File: src/rtl/instr_encoder_if.sv
// Request and write-back bus between a micro-op source and the instruction encoder.
// The request side, memory-write side and status signals travel together so the
// encoder has a single bus port.
interface instr_encoder_if #(
    parameter int DEPTH = 64
);
    localparam int CW = $clog2(DEPTH + 1);

    logic          clear;
    logic          in_valid;
    logic          in_ready;
    logic [2:0]    in_kind;
    logic [2:0]    in_alu;
    logic [4:0]    in_rd;
    logic [4:0]    in_rs1;
    logic [4:0]    in_rs2;
    logic [12:0]   in_imm;
    logic          out_valid;
    logic          out_ready;
    logic [31:0]   out_instr;
    logic [31:0]   out_addr;
    logic [CW-1:0] count;
    logic          full;
    logic          err_illegal;

    // Request source and memory sink
    modport master (
        output clear, in_valid, in_kind, in_alu, in_rd, in_rs1, in_rs2, in_imm, out_ready,
        input  in_ready, out_valid, out_instr, out_addr, count, full, err_illegal
    );

    // Encoder
    modport slave (
        input  clear, in_valid, in_kind, in_alu, in_rd, in_rs1, in_rs2, in_imm, out_ready,
        output in_ready, out_valid, out_instr, out_addr, count, full, err_illegal
    );
endinterface

File: src/rtl/instr_encoder.sv
// RV32I instruction encoder: packs decoded micro-op requests into 32-bit words and
// streams them with an incrementing byte address toward instruction memory.
//
// state   | meaning
// EMPTY   | out_valid = 0, full = 0; ready for a request
// PENDING | out_valid = 1; word waiting for memory to take it
// FULL    | full = 1; no further requests until clear/reset, last word still drains
//
// The state is implied by out_valid_q and count_q rather than stored separately.
module instr_encoder #(
    parameter logic [31:0] BASE_ADDR = 32'h0000_0000,
    parameter int          DEPTH     = 64
) (
    input  logic             clk,
    input  logic             rst_n,
    instr_encoder_if.slave   bus
);
    localparam int CW = $clog2(DEPTH + 1);

    localparam logic [2:0] K_LW   = 3'b000;
    localparam logic [2:0] K_SW   = 3'b001;
    localparam logic [2:0] K_BEQ  = 3'b010;
    localparam logic [2:0] K_RALU = 3'b011;
    localparam logic [2:0] K_IALU = 3'b100;

    localparam logic [2:0] A_ADD = 3'b000;
    localparam logic [2:0] A_SUB = 3'b001;
    localparam logic [2:0] A_SLT = 3'b101;
    localparam logic [2:0] A_OR  = 3'b011;
    localparam logic [2:0] A_AND = 3'b010;

    logic          out_valid_q, out_valid_d;
    logic [31:0]   out_instr_q, out_instr_d;
    logic [31:0]   out_addr_q,  out_addr_d;
    logic [CW-1:0] count_q,     count_d;
    logic          err_q,       err_d;

    logic          full;
    logic          in_ready;
    logic          accept;
    logic [2:0]    funct3;
    logic          alu_ok;
    logic [31:0]   enc_word;
    logic          enc_legal;
    logic [12:0]   imm;

    assign imm      = bus.in_imm;
    assign full     = (count_q == CW'(DEPTH));
    assign in_ready = !full && (!out_valid_q || bus.out_ready) && !bus.clear;
    assign accept   = bus.in_valid && in_ready;

    // Combinational encode of the request currently on the bus, with legality flag
    always_comb begin
        funct3    = 3'b000;
        alu_ok    = 1'b1;
        enc_word  = '0;
        enc_legal = 1'b0;
        case (bus.in_alu)
            A_ADD:   funct3 = 3'b000;
            A_SUB:   funct3 = 3'b000;
            A_SLT:   funct3 = 3'b010;
            A_OR:    funct3 = 3'b110;
            A_AND:   funct3 = 3'b111;
            default: alu_ok = 1'b0;
        endcase
        case (bus.in_kind)
            K_LW: begin
                enc_word  = {imm[11:0], bus.in_rs1, 3'b010, bus.in_rd, 7'b0000011};
                enc_legal = 1'b1;
            end
            K_SW: begin
                enc_word  = {imm[11:5], bus.in_rs2, bus.in_rs1, 3'b010, imm[4:0], 7'b0100011};
                enc_legal = 1'b1;
            end
            K_BEQ: begin
                enc_word  = {imm[12], imm[10:5], bus.in_rs2, bus.in_rs1, 3'b000,
                             imm[4:1], imm[11], 7'b1100011};
                enc_legal = 1'b1;
            end
            K_RALU: begin
                enc_word  = {(bus.in_alu == A_SUB) ? 7'b0100000 : 7'b0000000,
                             bus.in_rs2, bus.in_rs1, funct3, bus.in_rd, 7'b0110011};
                enc_legal = alu_ok;
            end
            K_IALU: begin
                // There is no subi in RV32I; sub on the immediate path is rejected.
                enc_word  = {imm[11:0], bus.in_rs1, funct3, bus.in_rd, 7'b0010011};
                enc_legal = alu_ok && (bus.in_alu != A_SUB);
            end
            default: begin
                enc_word  = '0;
                enc_legal = 1'b0;
            end
        endcase
    end

    // Next-state for the output register, counter and error pulse
    always_comb begin
        out_valid_d = out_valid_q;
        out_instr_d = out_instr_q;
        out_addr_d  = out_addr_q;
        count_d     = count_q;
        err_d       = 1'b0;
        if (bus.clear) begin
            out_valid_d = 1'b0;
            out_instr_d = '0;
            out_addr_d  = BASE_ADDR;
            count_d     = '0;
        end else begin
            err_d = accept && !enc_legal;
            if (accept && enc_legal) begin
                out_valid_d = 1'b1;
                out_instr_d = enc_word;
                out_addr_d  = BASE_ADDR + (32'(count_q) << 2);
                count_d     = count_q + CW'(1);
            end else if (bus.out_ready) begin
                out_valid_d = 1'b0;
            end
        end
    end

    // State registers with synchronous active-low reset
    always_ff @(posedge clk) begin
        if (!rst_n) begin
            out_valid_q <= 1'b0;
            out_instr_q <= '0;
            out_addr_q  <= BASE_ADDR;
            count_q     <= '0;
            err_q       <= 1'b0;
        end else begin
            out_valid_q <= out_valid_d;
            out_instr_q <= out_instr_d;
            out_addr_q  <= out_addr_d;
            count_q     <= count_d;
            err_q       <= err_d;
        end
    end

    assign bus.in_ready    = in_ready;
    assign bus.out_valid   = out_valid_q;
    assign bus.out_instr   = out_instr_q;
    assign bus.out_addr    = out_addr_q;
    assign bus.count       = count_q;
    assign bus.full        = full;
    assign bus.err_illegal = err_q;
endmodule
File: src/flat_wrapper.sv
// flat-port wrapper written by rule: the top's interface ports become plain ports
module instr_encoder_flat 
#(
    parameter logic [31:0] BASE_ADDR = 32'h0000_0000,
    parameter int          DEPTH     = 64
)
  (clk, rst_n, bus_clear, bus_in_valid, bus_in_kind, bus_in_alu, bus_in_rd, bus_in_rs1, bus_in_rs2, bus_in_imm, bus_out_ready, bus_in_ready, bus_out_valid, bus_out_instr, bus_out_addr, bus_count, bus_full, bus_err_illegal);
  instr_encoder_if #(.DEPTH(DEPTH)) bus_i ();
  input  logic clk;
  input  logic rst_n;
  input wire logic [$bits(bus_i.clear)-1:0] bus_clear;
  input wire logic [$bits(bus_i.in_valid)-1:0] bus_in_valid;
  input wire logic [$bits(bus_i.in_kind)-1:0] bus_in_kind;
  input wire logic [$bits(bus_i.in_alu)-1:0] bus_in_alu;
  input wire logic [$bits(bus_i.in_rd)-1:0] bus_in_rd;
  input wire logic [$bits(bus_i.in_rs1)-1:0] bus_in_rs1;
  input wire logic [$bits(bus_i.in_rs2)-1:0] bus_in_rs2;
  input wire logic [$bits(bus_i.in_imm)-1:0] bus_in_imm;
  input wire logic [$bits(bus_i.out_ready)-1:0] bus_out_ready;
  output wire logic [$bits(bus_i.in_ready)-1:0] bus_in_ready;
  output wire logic [$bits(bus_i.out_valid)-1:0] bus_out_valid;
  output wire logic [$bits(bus_i.out_instr)-1:0] bus_out_instr;
  output wire logic [$bits(bus_i.out_addr)-1:0] bus_out_addr;
  output wire logic [$bits(bus_i.count)-1:0] bus_count;
  output wire logic [$bits(bus_i.full)-1:0] bus_full;
  output wire logic [$bits(bus_i.err_illegal)-1:0] bus_err_illegal;
  assign bus_i.clear = bus_clear;
  assign bus_i.in_valid = bus_in_valid;
  assign bus_i.in_kind = bus_in_kind;
  assign bus_i.in_alu = bus_in_alu;
  assign bus_i.in_rd = bus_in_rd;
  assign bus_i.in_rs1 = bus_in_rs1;
  assign bus_i.in_rs2 = bus_in_rs2;
  assign bus_i.in_imm = bus_in_imm;
  assign bus_i.out_ready = bus_out_ready;
  assign bus_in_ready = bus_i.in_ready;
  assign bus_out_valid = bus_i.out_valid;
  assign bus_out_instr = bus_i.out_instr;
  assign bus_out_addr = bus_i.out_addr;
  assign bus_count = bus_i.count;
  assign bus_full = bus_i.full;
  assign bus_err_illegal = bus_i.err_illegal;
  instr_encoder #(.BASE_ADDR(BASE_ADDR), .DEPTH(DEPTH)) u_core (.clk(clk), .rst_n(rst_n), .bus(bus_i));
endmodule
File: config.mk
export PLATFORM = ihp-sg13g2
export DESIGN_NAME = instr_encoder_flat
export DESIGN_NICKNAME = d
export VERILOG_FILES = /design/src/rtl/instr_encoder_if.sv /design/src/rtl/instr_encoder.sv /design/src/flat_wrapper.sv
export SDC_FILE = /design/constraint.sdc
export NUM_CORES = 1
export LEC_CHECK = 0
export BUFFER_PORTS_ARGS = -buffer_cell sg13g2_buf_2
export CORE_MARGIN = 18
export CORE_UTILIZATION = 47
export DETAILED_ROUTE_END_ITERATION = 10
export GPL_TIMING_DRIVEN = 0
export MAX_ROUTING_LAYER = Metal4
export PLACE_DENSITY = 0.87
export SETUP_SLACK_MARGIN = 0.4
export SYNTH_ARGS = -nofsm -noshare
export SYNTH_HDL_FRONTEND = slang
export SYNTH_SLANG_ARGS = --single-unit
File: constraint.sdc
create_clock -name clk -period 2.65 [get_ports clk]
set_input_delay 0.53 -clock clk [delete_from_list [all_inputs] [get_ports clk]]
set_output_delay 0.53 -clock clk [all_outputs]
set_load 0.005 [all_outputs]
==> impl_metrics.yaml, run 1 <==
outcome:
  outcome: "finished, final reports clean"
worst_setup_path:
  crit_required_ns: 2.75
  crit_fanout: 8
  critPathBufInv: 6
  cp-end-kind: "register"
  crit_cells: 11
  critical_path.max_stage_delay_ns: 0.22
  cp.arrival_ns: 2.00
  crit_path_start_kind: "input pin"
  worst_path_max_delay_cell: "mux2_1"
  path_cells: "buf_2 > nor2b_2 > mux2_1 > a22oi_1 > buf_2 > buf_1 > and2_1 > buf_8 > buf_16 > buf_1 > mux2_1"
  r2r.worst_path.cells: 9
  cpLargestDelayFamily: "buffers and inverters"
  crit_type: "input pin to register"
yosys:
  synthCells: 316
  ys_warn_count: 1
  synth_seq_cells: 45
  ys_seq_area_share_pct: 45.7
  yosysUniqueCellTypes: 28
  avgSynthCellArea_sq_um: 15.3
  syn_area_sq_um: 4820
floorplan:
  num_io_pins: 114
  nWellTaps: 0
  die_y_microns: 137
  dieWidth_microns: 137
  rows: 26
  core-area_sq_um: 9910
  start_util_pct: 48.6
  die_area_sq_um: 18800
sta:
  max_freq_mhz: 527
  hold_viol: 0
  drv_slew: 0
  worst_pin_slew_ns: 0.243
  slew_headroom_pct: 90.3
  hold_slack_ns: 0.292
  fin_crit_ns: 1.90
  grt_setup_unrepaired: "no"
  drv_fanout: 0
  timing.setup.tns_ns: 0
  setup_viol: 0
  finalCritPeriodShare_pct: 71.6
  finalClockSkew_ns: 0.0109
pwr:
  leakage_nw: 249
  p_comb_share_pct: 11.0
  switching_share_pct: 17.8
  p_sw_mw: 0.242
  intPower_mw: 1.11
  pwr_density_cell_nw_per_um2: 212
  clkPwrFrac_pct: 20.8
  p_seq_share_pct: 68.2
  ir_worst_vdd_v: 0.00207
clocking:
  cts_buffers: 9
  cts_tree: "built"
  h-tree-depth: 3
  cts_setup_buffers: 0
  clock_path_buffers: 2
  post_cts_resized: 0
  clk_latency_ns: 0.23
  cts_root_buf: "buf_4"
  clk_pin_slew_ns: 0.04
  hold_buffers: 0
  cts_sinks: 45
routing:
  wirelength_microns: 12100
  drc_errors: 0
  antenna_left: 0
  drtIter0Drc: 144
  firstDrtPassIters: 4
  via_count: 2675
  post_drt_wl_per_cell_microns: 24.0
  drt-vias-per-instance: 5.32
global_route:
  grt_max_degree: 9
  grt_usage_pct: 12.2
  grt_pass1_vias: 2762
  grt_pass1_wl_microns: 18600
  grt-ovfl-total: 0
  antenna_found_initial: 0
min_path:
  hold_path_class: "register to register"
  hold_depth: 2
placement:
  postPlaceCellArea_sq_um: 6240
  dp.final_hpwl_microns: 10200
  dp.cells: 491
  gp_congestion: 0.702
  port_buffers: 84
cells_and_area:
  seqCellArea_sq_um: 2200
  num_antenna_cells: 0
  design_area_sq_um: 6390
  final_net_count: 541
  multi_input_area_sq_um: 2050
  drive_gt1_share_pct: 21.3
  n_fill_cell: 538
  synthToLayoutAreaGrowth_pct: 32.6
  finalNonFillerCells: 503
run:
  cap_violations: 0
## flip-flops by register name, indices dropped and copies added (netlist names)
register	count
u_core.bus.out_instr	29
u_core.bus.out_valid	1
u_core.bus.err_illegal	1
u_core.bus.count	7
u_core.bus.out_addr	7
## worst min-delay path, stage by stage, from the launching register on
cell and delay (ns):
dfrbpq_1 0.18, nand2_1 0.04, o21ai_1 0.04
## Yosys cell counts (all sizes together)
cell	instances	area share, %
a21o	3	0.79
a22oi	8	1.8
or2	1	0.19
nand3b	1	0.26
nand4	27	6.1
inv	8	0.90
o21ai	37	7.0
and3	3	0.79
a21oi	10	1.9
buf	54	11
nor2b	9	1.8
tiehi	1	0.15
nand3	3	0.56
nor4	3	0.68
nor3	4	0.75
nor2	14	2.2
dfrbpq	45	46
nand2b	4	0.75
and2	23	4.3
nand2	39	5.9
mux2	18	6.8
tielo	1	0.15
## metal layers
metal | routed length [microns] | global-route usage [%]
Metal4 | 595 | 0
Metal5 | 0 | -
Metal2 | 6030 | 22.7
Metal3 | 5420 | 13.5
## cell families after synthesis
kind of cell           share of synthesized area (%)
AO/OA/AOI/OAI                                   11.4
buffers and inverters                           11.5
multiplexers                                    6.78
AND/OR/NAND/NOR                                 24.2
other                                          0.301
flip-flops                                      45.7
## placed cells by master, fill, tap and decap left out, types with 4 or more instances in the layout
cell type  Yosys  routed
mux2_1        18      18
nor3_1         4       4
nand4_1       27      27
nand2_1       39      39
buf_1         42      63
dfrbpq_1      45      45
and2_1        23      23
nor2b_1        8       8
nor2_1        13      13
tiehi          1      45
nand2b_1       4       4
inv_1          8      11
a22oi_1        8       8
o21ai_1       37      37
buf_4          3      12
a21oi_1       10      10
tielo          1      27
buf_2          5      89
## cell type report
class / count / share of cell area (%)
repair buffers: 105 / 14.3
plain buffers: 54 / 7.98
clock buffers: 9 / 2.04
inverters: 8 / 0.682
tie cells: 72 / 8.18
flip-flops and latches: 45 / 34.5
multi-input cells: 207 / 32.0
clock inverters: 3 / 0.256
## power by group through the flow
stage | Combinational, mW | Sequential (mW) | Clock, mW
final | 0.150 | 0.924 | 0.282
after global routing | 0.166 | 0.923 | 0.321
after CTS | 0.144 | 0.924 | 0.292
after detailed placement | 0.144 | 0.937 | 0
after floorplan | 0.0889 | 0.937 | 0
after global placement | 0.132 | 0.937 | 0
## worst paths after layout
kind                                                       startpoint                               endpoint  slack (ns)
worst max register to register       u_core.bus.count[2]$_SDFFE_PP0P_    u_core.bus.out_addr[8]$_SDFFE_PP0P_        1.18
worst min register to register  u_core.bus.out_instr[29]$_SDFFE_PP0P_  u_core.bus.out_instr[29]$_SDFFE_PP0P_        0.29
worst max-delay path                                    bus_in_alu[0]    u_core.bus.out_addr[8]$_SDFFE_PP0P_        0.75
worst min-delay path            u_core.bus.out_instr[29]$_SDFFE_PP0P_  u_core.bus.out_instr[29]$_SDFFE_PP0P_        0.29
## metrics by stage
step | util (%) | worst slack, ns | total power, mW
2_1_floorplan | - | 1.10 | 1.03
6_report | 64.5 | 0.753 | 1.36
4_1_cts | 64.5 | 0.747 | 1.36
3_5_place_dp | 63.0 | 0.514 | 1.08
5_1_grt | 64.5 | 0.666 | 1.41
3_3_place_gp | 61.5 | 0.918 | 1.07
Power figures use the tool's default switching activity.
==> run 2: changes to the inputs <==
Clock period 2.65 ns to 1.9 ns, I/O delays scaled along.
==> run 2 against run 1 <==
Combinational power is 46% higher; utilization is 0.82 points higher; global-route usage is 0.066 points higher; first-iteration DRC count is 3.5% higher; sequential share of layout area is 0.44 points lower; total power is 40% higher; wire length is 1.1% higher; count of clock-buffer cells in the layout stayed put; cell count is 0.60% higher; clock power is 40% higher; clock skew is 0.0027 ns lower; largest power group unchanged.
==> impl_metrics.yaml, run 2 (synthesis gave the netlist of run 1 again) <==
outcome:
  outcome: "finished, final reports clean"
cells_and_area:
  final_net_count: 544
  drive_gt1_share_pct: 22.9
  largest_reg_flops: 29
  n_fill_cell: 528
  finalNonFillerCells: 506
  design_area_sq_um: 6470
  final_cell_mix: "buf_2 (94), buf_1 (58), dfrbpq_1 (45), tiehi (45), nand2_1 (39)"
  synthToLayoutAreaGrowth_pct: 34.3
  num_antenna_cells: 0
  layout_commonest_cell: "buf_2"
clocking:
  cts_root_buf: "buf_4"
  clk_latency_ns: 0.23
  hold_buffers: 0
  clock_path_buffers: 2
  h-tree-depth: 3
  clk_pin_slew_ns: 0.04
  cts_buffers: 9
  cts_sinks: 45
  cts_tree: "built"
placement:
  gp_congestion: 0.702
  dp.final_hpwl_microns: 10200
  dp_slack_ns: -0.0862
  postPlaceCellArea_sq_um: 6240
  dp.cells: 491
  port_buffers: 84
global_route:
  grt-ovfl-total: 0
  grt_max_degree: 9
  grt_pass1_wl_microns: 18700
  grt_pass1_vias: 2768
  antenna_found_initial: 0
  grt_usage_pct: 12.3
min_path:
  hold_path_class: "register to register"
routing:
  via_count: 2686
  firstDrtPassIters: 4
  drt-vias-per-instance: 5.31
  antenna_left: 0
  drc_errors: 0
  wirelength_microns: 12200
  drtIter0Drc: 149
  post_drt_wl_per_cell_microns: 24.1
sta:
  fin_crit_ns: 1.45
  setup_viol: 0
  hold_viol: 0
  slew_headroom_pct: 90.0
  post-route-worst-setup-slack_ns: 0.451
  hold_slack_ns: 0.292
  drv_slew: 0
  finalClockSkew_ns: 0.00817
  max_freq_mhz: 690
  worst_pin_slew_ns: 0.250
  grt_setup_unrepaired: "no"
  drv_fanout: 0
  finalCritPeriodShare_pct: 76.2
pwr:
  pwr_density_cell_nw_per_um2: 294
  intPower_mw: 1.56
  finalPower_mw: 1.90
  p_seq_share_pct: 67.8
  clkPwrFrac_pct: 20.7
  leakage_nw: 247
  p_comb_share_pct: 11.5
  p_sw_mw: 0.340
  ir_worst_vdd_v: 0.00290
  switching_share_pct: 17.9
worst_setup_path:
  cpMostUsedCell: "buf_8"
  path_cells: "buf_2 > nor2b_2 > mux2_1 > a22oi_1 > buf_2 > buf_8 > and2_1 > buf_8 > buf_16 > buf_8 > mux2_1"
  crit_fanout: 8
  cp-end-kind: "register"
  crit_path_start_kind: "input pin"
  cp.arrival_ns: 1.56
  crit_type: "input pin to register"
  critical_path.max_stage_delay_ns: 0.18
  crit_required_ns: 2.01
  worst_path_max_delay_cell: "mux2_1"
floorplan:
  core-area_sq_um: 9910
  rows: 26
  nWellTaps: 0
  die_area_sq_um: 18800
  dieWidth_microns: 137
  die_y_microns: 137
  num_io_pins: 114
  start_util_pct: 48.6
run:
  cap_violations: 0
## run 2: metrics by stage
step           TNS [ns]  util (%)
6_report              0      65.3
3_3_place_gp          0      61.5
3_5_place_dp     -0.303      63.0
4_1_cts               0      64.9
2_1_floorplan         0         -
5_1_grt               0      65.3
## run 2: final cells by class
type,instances,area (sq um),area share [%]
flip-flops and latches,45,2200,34.1
multi-input cells,207,2060,31.8
repair buffers,108,985,15.2
tie cells,72,523,8.08
plain buffers,54,510,7.88
clock buffers,9,131,2.02
inverters,8,43.5,0.673
clock inverters,3,16.3,0.252
## run 2: worst max-delay path: cells and delay by family
| family | cells | cell delay [ns] |
|---|---|---|
| AOI/OAI and AO/OA | 1 | 0.10 |
| buffers and inverters | 6 | 0.49 |
| muxes | 2 | 0.34 |
| and+or+nand+nor | 2 | 0.23 |
## run 2: path summary, 6_finish.rpt
path / startpoint / to / slack, ns / cells past startpoint
max: bus_in_alu[0] / u_core.bus.out_addr[8]$_SDFFE_PP0P_ / 0.45 / 11
min: u_core.bus.out_instr[29]$_SDFFE_PP0P_ / u_core.bus.out_instr[29]$_SDFFE_PP0P_ / 0.29 / 2
max reg2reg: u_core.bus.count[2]$_SDFFE_PP0P_ / u_core.bus.count[1]$_SDFFE_PP0P_ / 0.52 / 8
min reg2reg: u_core.bus.out_instr[29]$_SDFFE_PP0P_ / u_core.bus.out_instr[29]$_SDFFE_PP0P_ / 0.29 / 2
## run 2: repair_timing
item,in CTS,in global routing
endpoints found under the hold margin,0,0
setup endpoints to repair,29,28
setup buffers,3,0
resized for setup,5,9
pin swaps,1,2
## run 2: power by group through the flow
stage               logic (mW)  registers, mW  clock network (mW)
detailed placement       0.200           1.31                   0
floorplan                0.124           1.31                   0
global route             0.242           1.29               0.448
finish                   0.219           1.29               0.394
global placement         0.184           1.31                   0
CTS                      0.206           1.29               0.407
## run 2: routing by layer
layer	global-route usage (%)	vias up	wire, microns
Metal1	-	1405	-
Metal5	-	-	0
Metal4	0	0	604
Metal2	22.9	1185	6150
Metal3	13.6	96	5430
==> run 3: changes to the inputs <==
Settings changed: CORE_UTILIZATION 47 to 46, PLACE_DENSITY 0.87 to 0.88.
Clock period 1.9 ns to 1.28 ns, I/O delays scaled along.
==> run 3 against run 2 <==
The run now ends with setup timing unresolved; non-clock buffer count up 32; sequential cell count unchanged; cell count up 6.3%; die area up 1.6%; count of clock-buffer cells in the layout unchanged; critical path depth down 1; sequential power up 48%; clock skew up 0.00063 ns; global-route usage up 1.4 points; sequential share of layout area down 3.3 points; total power up 56%; critical endpoint is now u_core.bus.out_instr[27]$_SDFFE_PP0P_.
==> impl_metrics.yaml, run 3 (synthesis gave the netlist of run 1 again) <==
pwr:
  p_comb_share_pct: 14.8
  finalPower_mw: 2.96
  intPower_mw: 2.40
  pwr_density_cell_nw_per_um2: 410
  clkPwrFrac_pct: 20.5
  switching_share_pct: 19.0
  leakage_nw: 237
  p_seq_share_pct: 64.7
  p_sw_mw: 0.562
  ir_worst_vdd_v: 0.00475
worst_setup_path:
  cp-end-kind: "register"
  crit_fanout: 8
  crit_type: "register to register"
  path_cells: "nor4_2 > and3_2 > buf_8 > nor2_2 > buf_1 > buf_1 > buf_4 > buf_8 > nand4_1 > o21ai_1"
  critPathBufInv: 5
  worst_path_max_delay_cell: "dfrbpq_2"
  crit_required_ns: 1.38
  cpLargestDelayFamily: "buffers and inverters"
  critical_path.max_stage_delay_ns: 0.23
  cp.arrival_ns: 1.41
  crit_path_start_kind: "register"
floorplan:
  dieWidth_microns: 138
  die_y_microns: 138
  core-area_sq_um: 10000
  die_area_sq_um: 19100
  num_io_pins: 114
  start_util_pct: 48.2
  rows: 26
  nWellTaps: 0
placement:
  dp.cells: 491
  postPlaceCellArea_sq_um: 6240
  dp.final_hpwl_microns: 10300
  port_buffers: 84
  gp_congestion: 0.683
routing:
  via_count: 3074
  antenna_left: 0
  drt-vias-per-instance: 5.71
  post_drt_wl_per_cell_microns: 27.5
  drtIter0Drc: 281
  drc_errors: 0
  wirelength_microns: 14800
  firstDrtPassIters: 4
  wl_metal3_microns: 6390
  wirelength_metal2_microns: 7210
  wl_metal4_microns: 1210
global_route:
  antenna_found_initial: 0
  grt_pass1_wl_microns: 20700
  grt-ovfl-total: 0
  grt_usage_pct: 13.7
  grt_max_degree: 9
  grt_pass1_vias: 2953
cells_and_area:
  final_net_count: 576
  drive_gt1_share_pct: 28.3
  n_fill_cell: 438
  num_antenna_cells: 0
  finalNonFillerCells: 538
  final_cell_mix: "buf_2 (93), buf_1 (71), tiehi (45)"
  largest_reg_flops: 29
  synthToLayoutAreaGrowth_pct: 49.8
  design_area_sq_um: 7220
  layout_commonest_cell: "buf_2"
outcome:
  outcome: "complete, but fails checks"
  violations: "setup timing"
sta:
  post-route-worst-setup-slack_ns: -0.0337
  fin_crit_ns: 1.31
  drv_slew: 0
  max_freq_mhz: 761
  grt_setup_unrepaired: "yes"
  slew_headroom_pct: 89.1
  setup_viol: 6
  drv_fanout: 0
  hold_viol: 0
  finalCritPeriodShare_pct: 103
  worst_pin_slew_ns: 0.273
  finalClockSkew_ns: 0.00880
min_path:
  hold_path_class: "input pin to register"
clocking:
  clock_path_buffers: 2
  cts_buffers: 9
  cts_tree: "built"
  clk_pin_slew_ns: 0.05
  clk_latency_ns: 0.24
  cts_root_buf: "buf_4"
  cts_sinks: 45
  h-tree-depth: 3
run:
  cap_violations: 0
==> run 3: changes by cell type in the layout (fill, tap and decap cells not counted), sizes merged <==
cell  delta
buf     +32
==> run 3: cell type report <==
cell class / instances / area [sq um] / share of cell area, %
Buffer: 54 / 572 / 7.92
Clock buffer: 9 / 131 / 1.81
Clock inverter: 3 / 16.3 / 0.226
Inverter: 8 / 43.5 / 0.603
Multi-Input combinational cell: 207 / 2100 / 29.1
Sequential cell: 45 / 2220 / 30.7
Tie cell: 72 / 523 / 7.24
Timing Repair Buffer: 140 / 1610 / 22.3
==> run 3: layer usage <==
| layer | share of wire [%] | vias to the layer above | GRT usage (%) |
|---|---|---|---|
| Metal1 | - | 1460 | - |
| Metal2 | 49 | 1419 | 25.9 |
| Metal3 | 43 | 195 | 14.0 |
| Metal4 | 8.2 | 0 | 1.09 |
| Metal5 | 0 | - | - |
==> run 3: per-stage QoR <==
step	utilization (%)	setup slack, ns	hold WS [ns]	TNS [ns]
after global routing	72.2	-0.119	0.159	-1.34
after detailed placement	62.4	-0.564	0.285	-16.48
after global placement	60.9	-0.161	0.277	-3.03
after CTS	69.2	0.0522	0.168	0
after floorplan	-	0.0162	0.272	0
final	72.2	-0.0337	0.180	-0.0759
==> run 3: power groups by stage <==
| stage | Clock (mW) | Combinational, mW | Sequential (mW) |
|---|---|---|---|
| floorplan | 0 | 0.184 | 1.94 |
| global placement | 0 | 0.271 | 1.94 |
| detailed placement | 0 | 0.299 | 1.94 |
| CTS | 0.603 | 0.371 | 1.91 |
| global route | 0.659 | 0.471 | 1.91 |
| finish | 0.605 | 0.438 | 1.91 |
==> run 3: worst min-delay path, delay by kind of cell <==
family / cells / cell delay [ns]
AO/OA/AOI/OAI: 1 / 0.04
buffers and inverters: 1 / 0.06
AND/OR/NAND/NOR: 1 / 0.04
==> run 3: path summary, 6_finish.rpt <==
check,end,from,cells past startpoint,slack [ns]
max,u_core.bus.out_instr[27]$_SDFFE_PP0P_,u_core.bus.count[5]$_SDFFE_PP0P_,10,-0.03
min,u_core.bus.out_instr[19]$_SDFFE_PP0P_,bus_in_rs1[4],3,0.18
max reg2reg,u_core.bus.out_instr[27]$_SDFFE_PP0P_,u_core.bus.count[5]$_SDFFE_PP0P_,10,-0.03
min reg2reg,u_core.bus.out_instr[9]$_SDFFE_PP0P_,u_core.bus.out_instr[9]$_SDFFE_PP0P_,2,0.30
==> run 3: timing repair <==
action	4_1_cts	5_1_grt
setup buffers	23	12
hold buffers	0	0
endpoints found under the setup margin	47	52
resized for setup	53	30
pin swaps	21	22
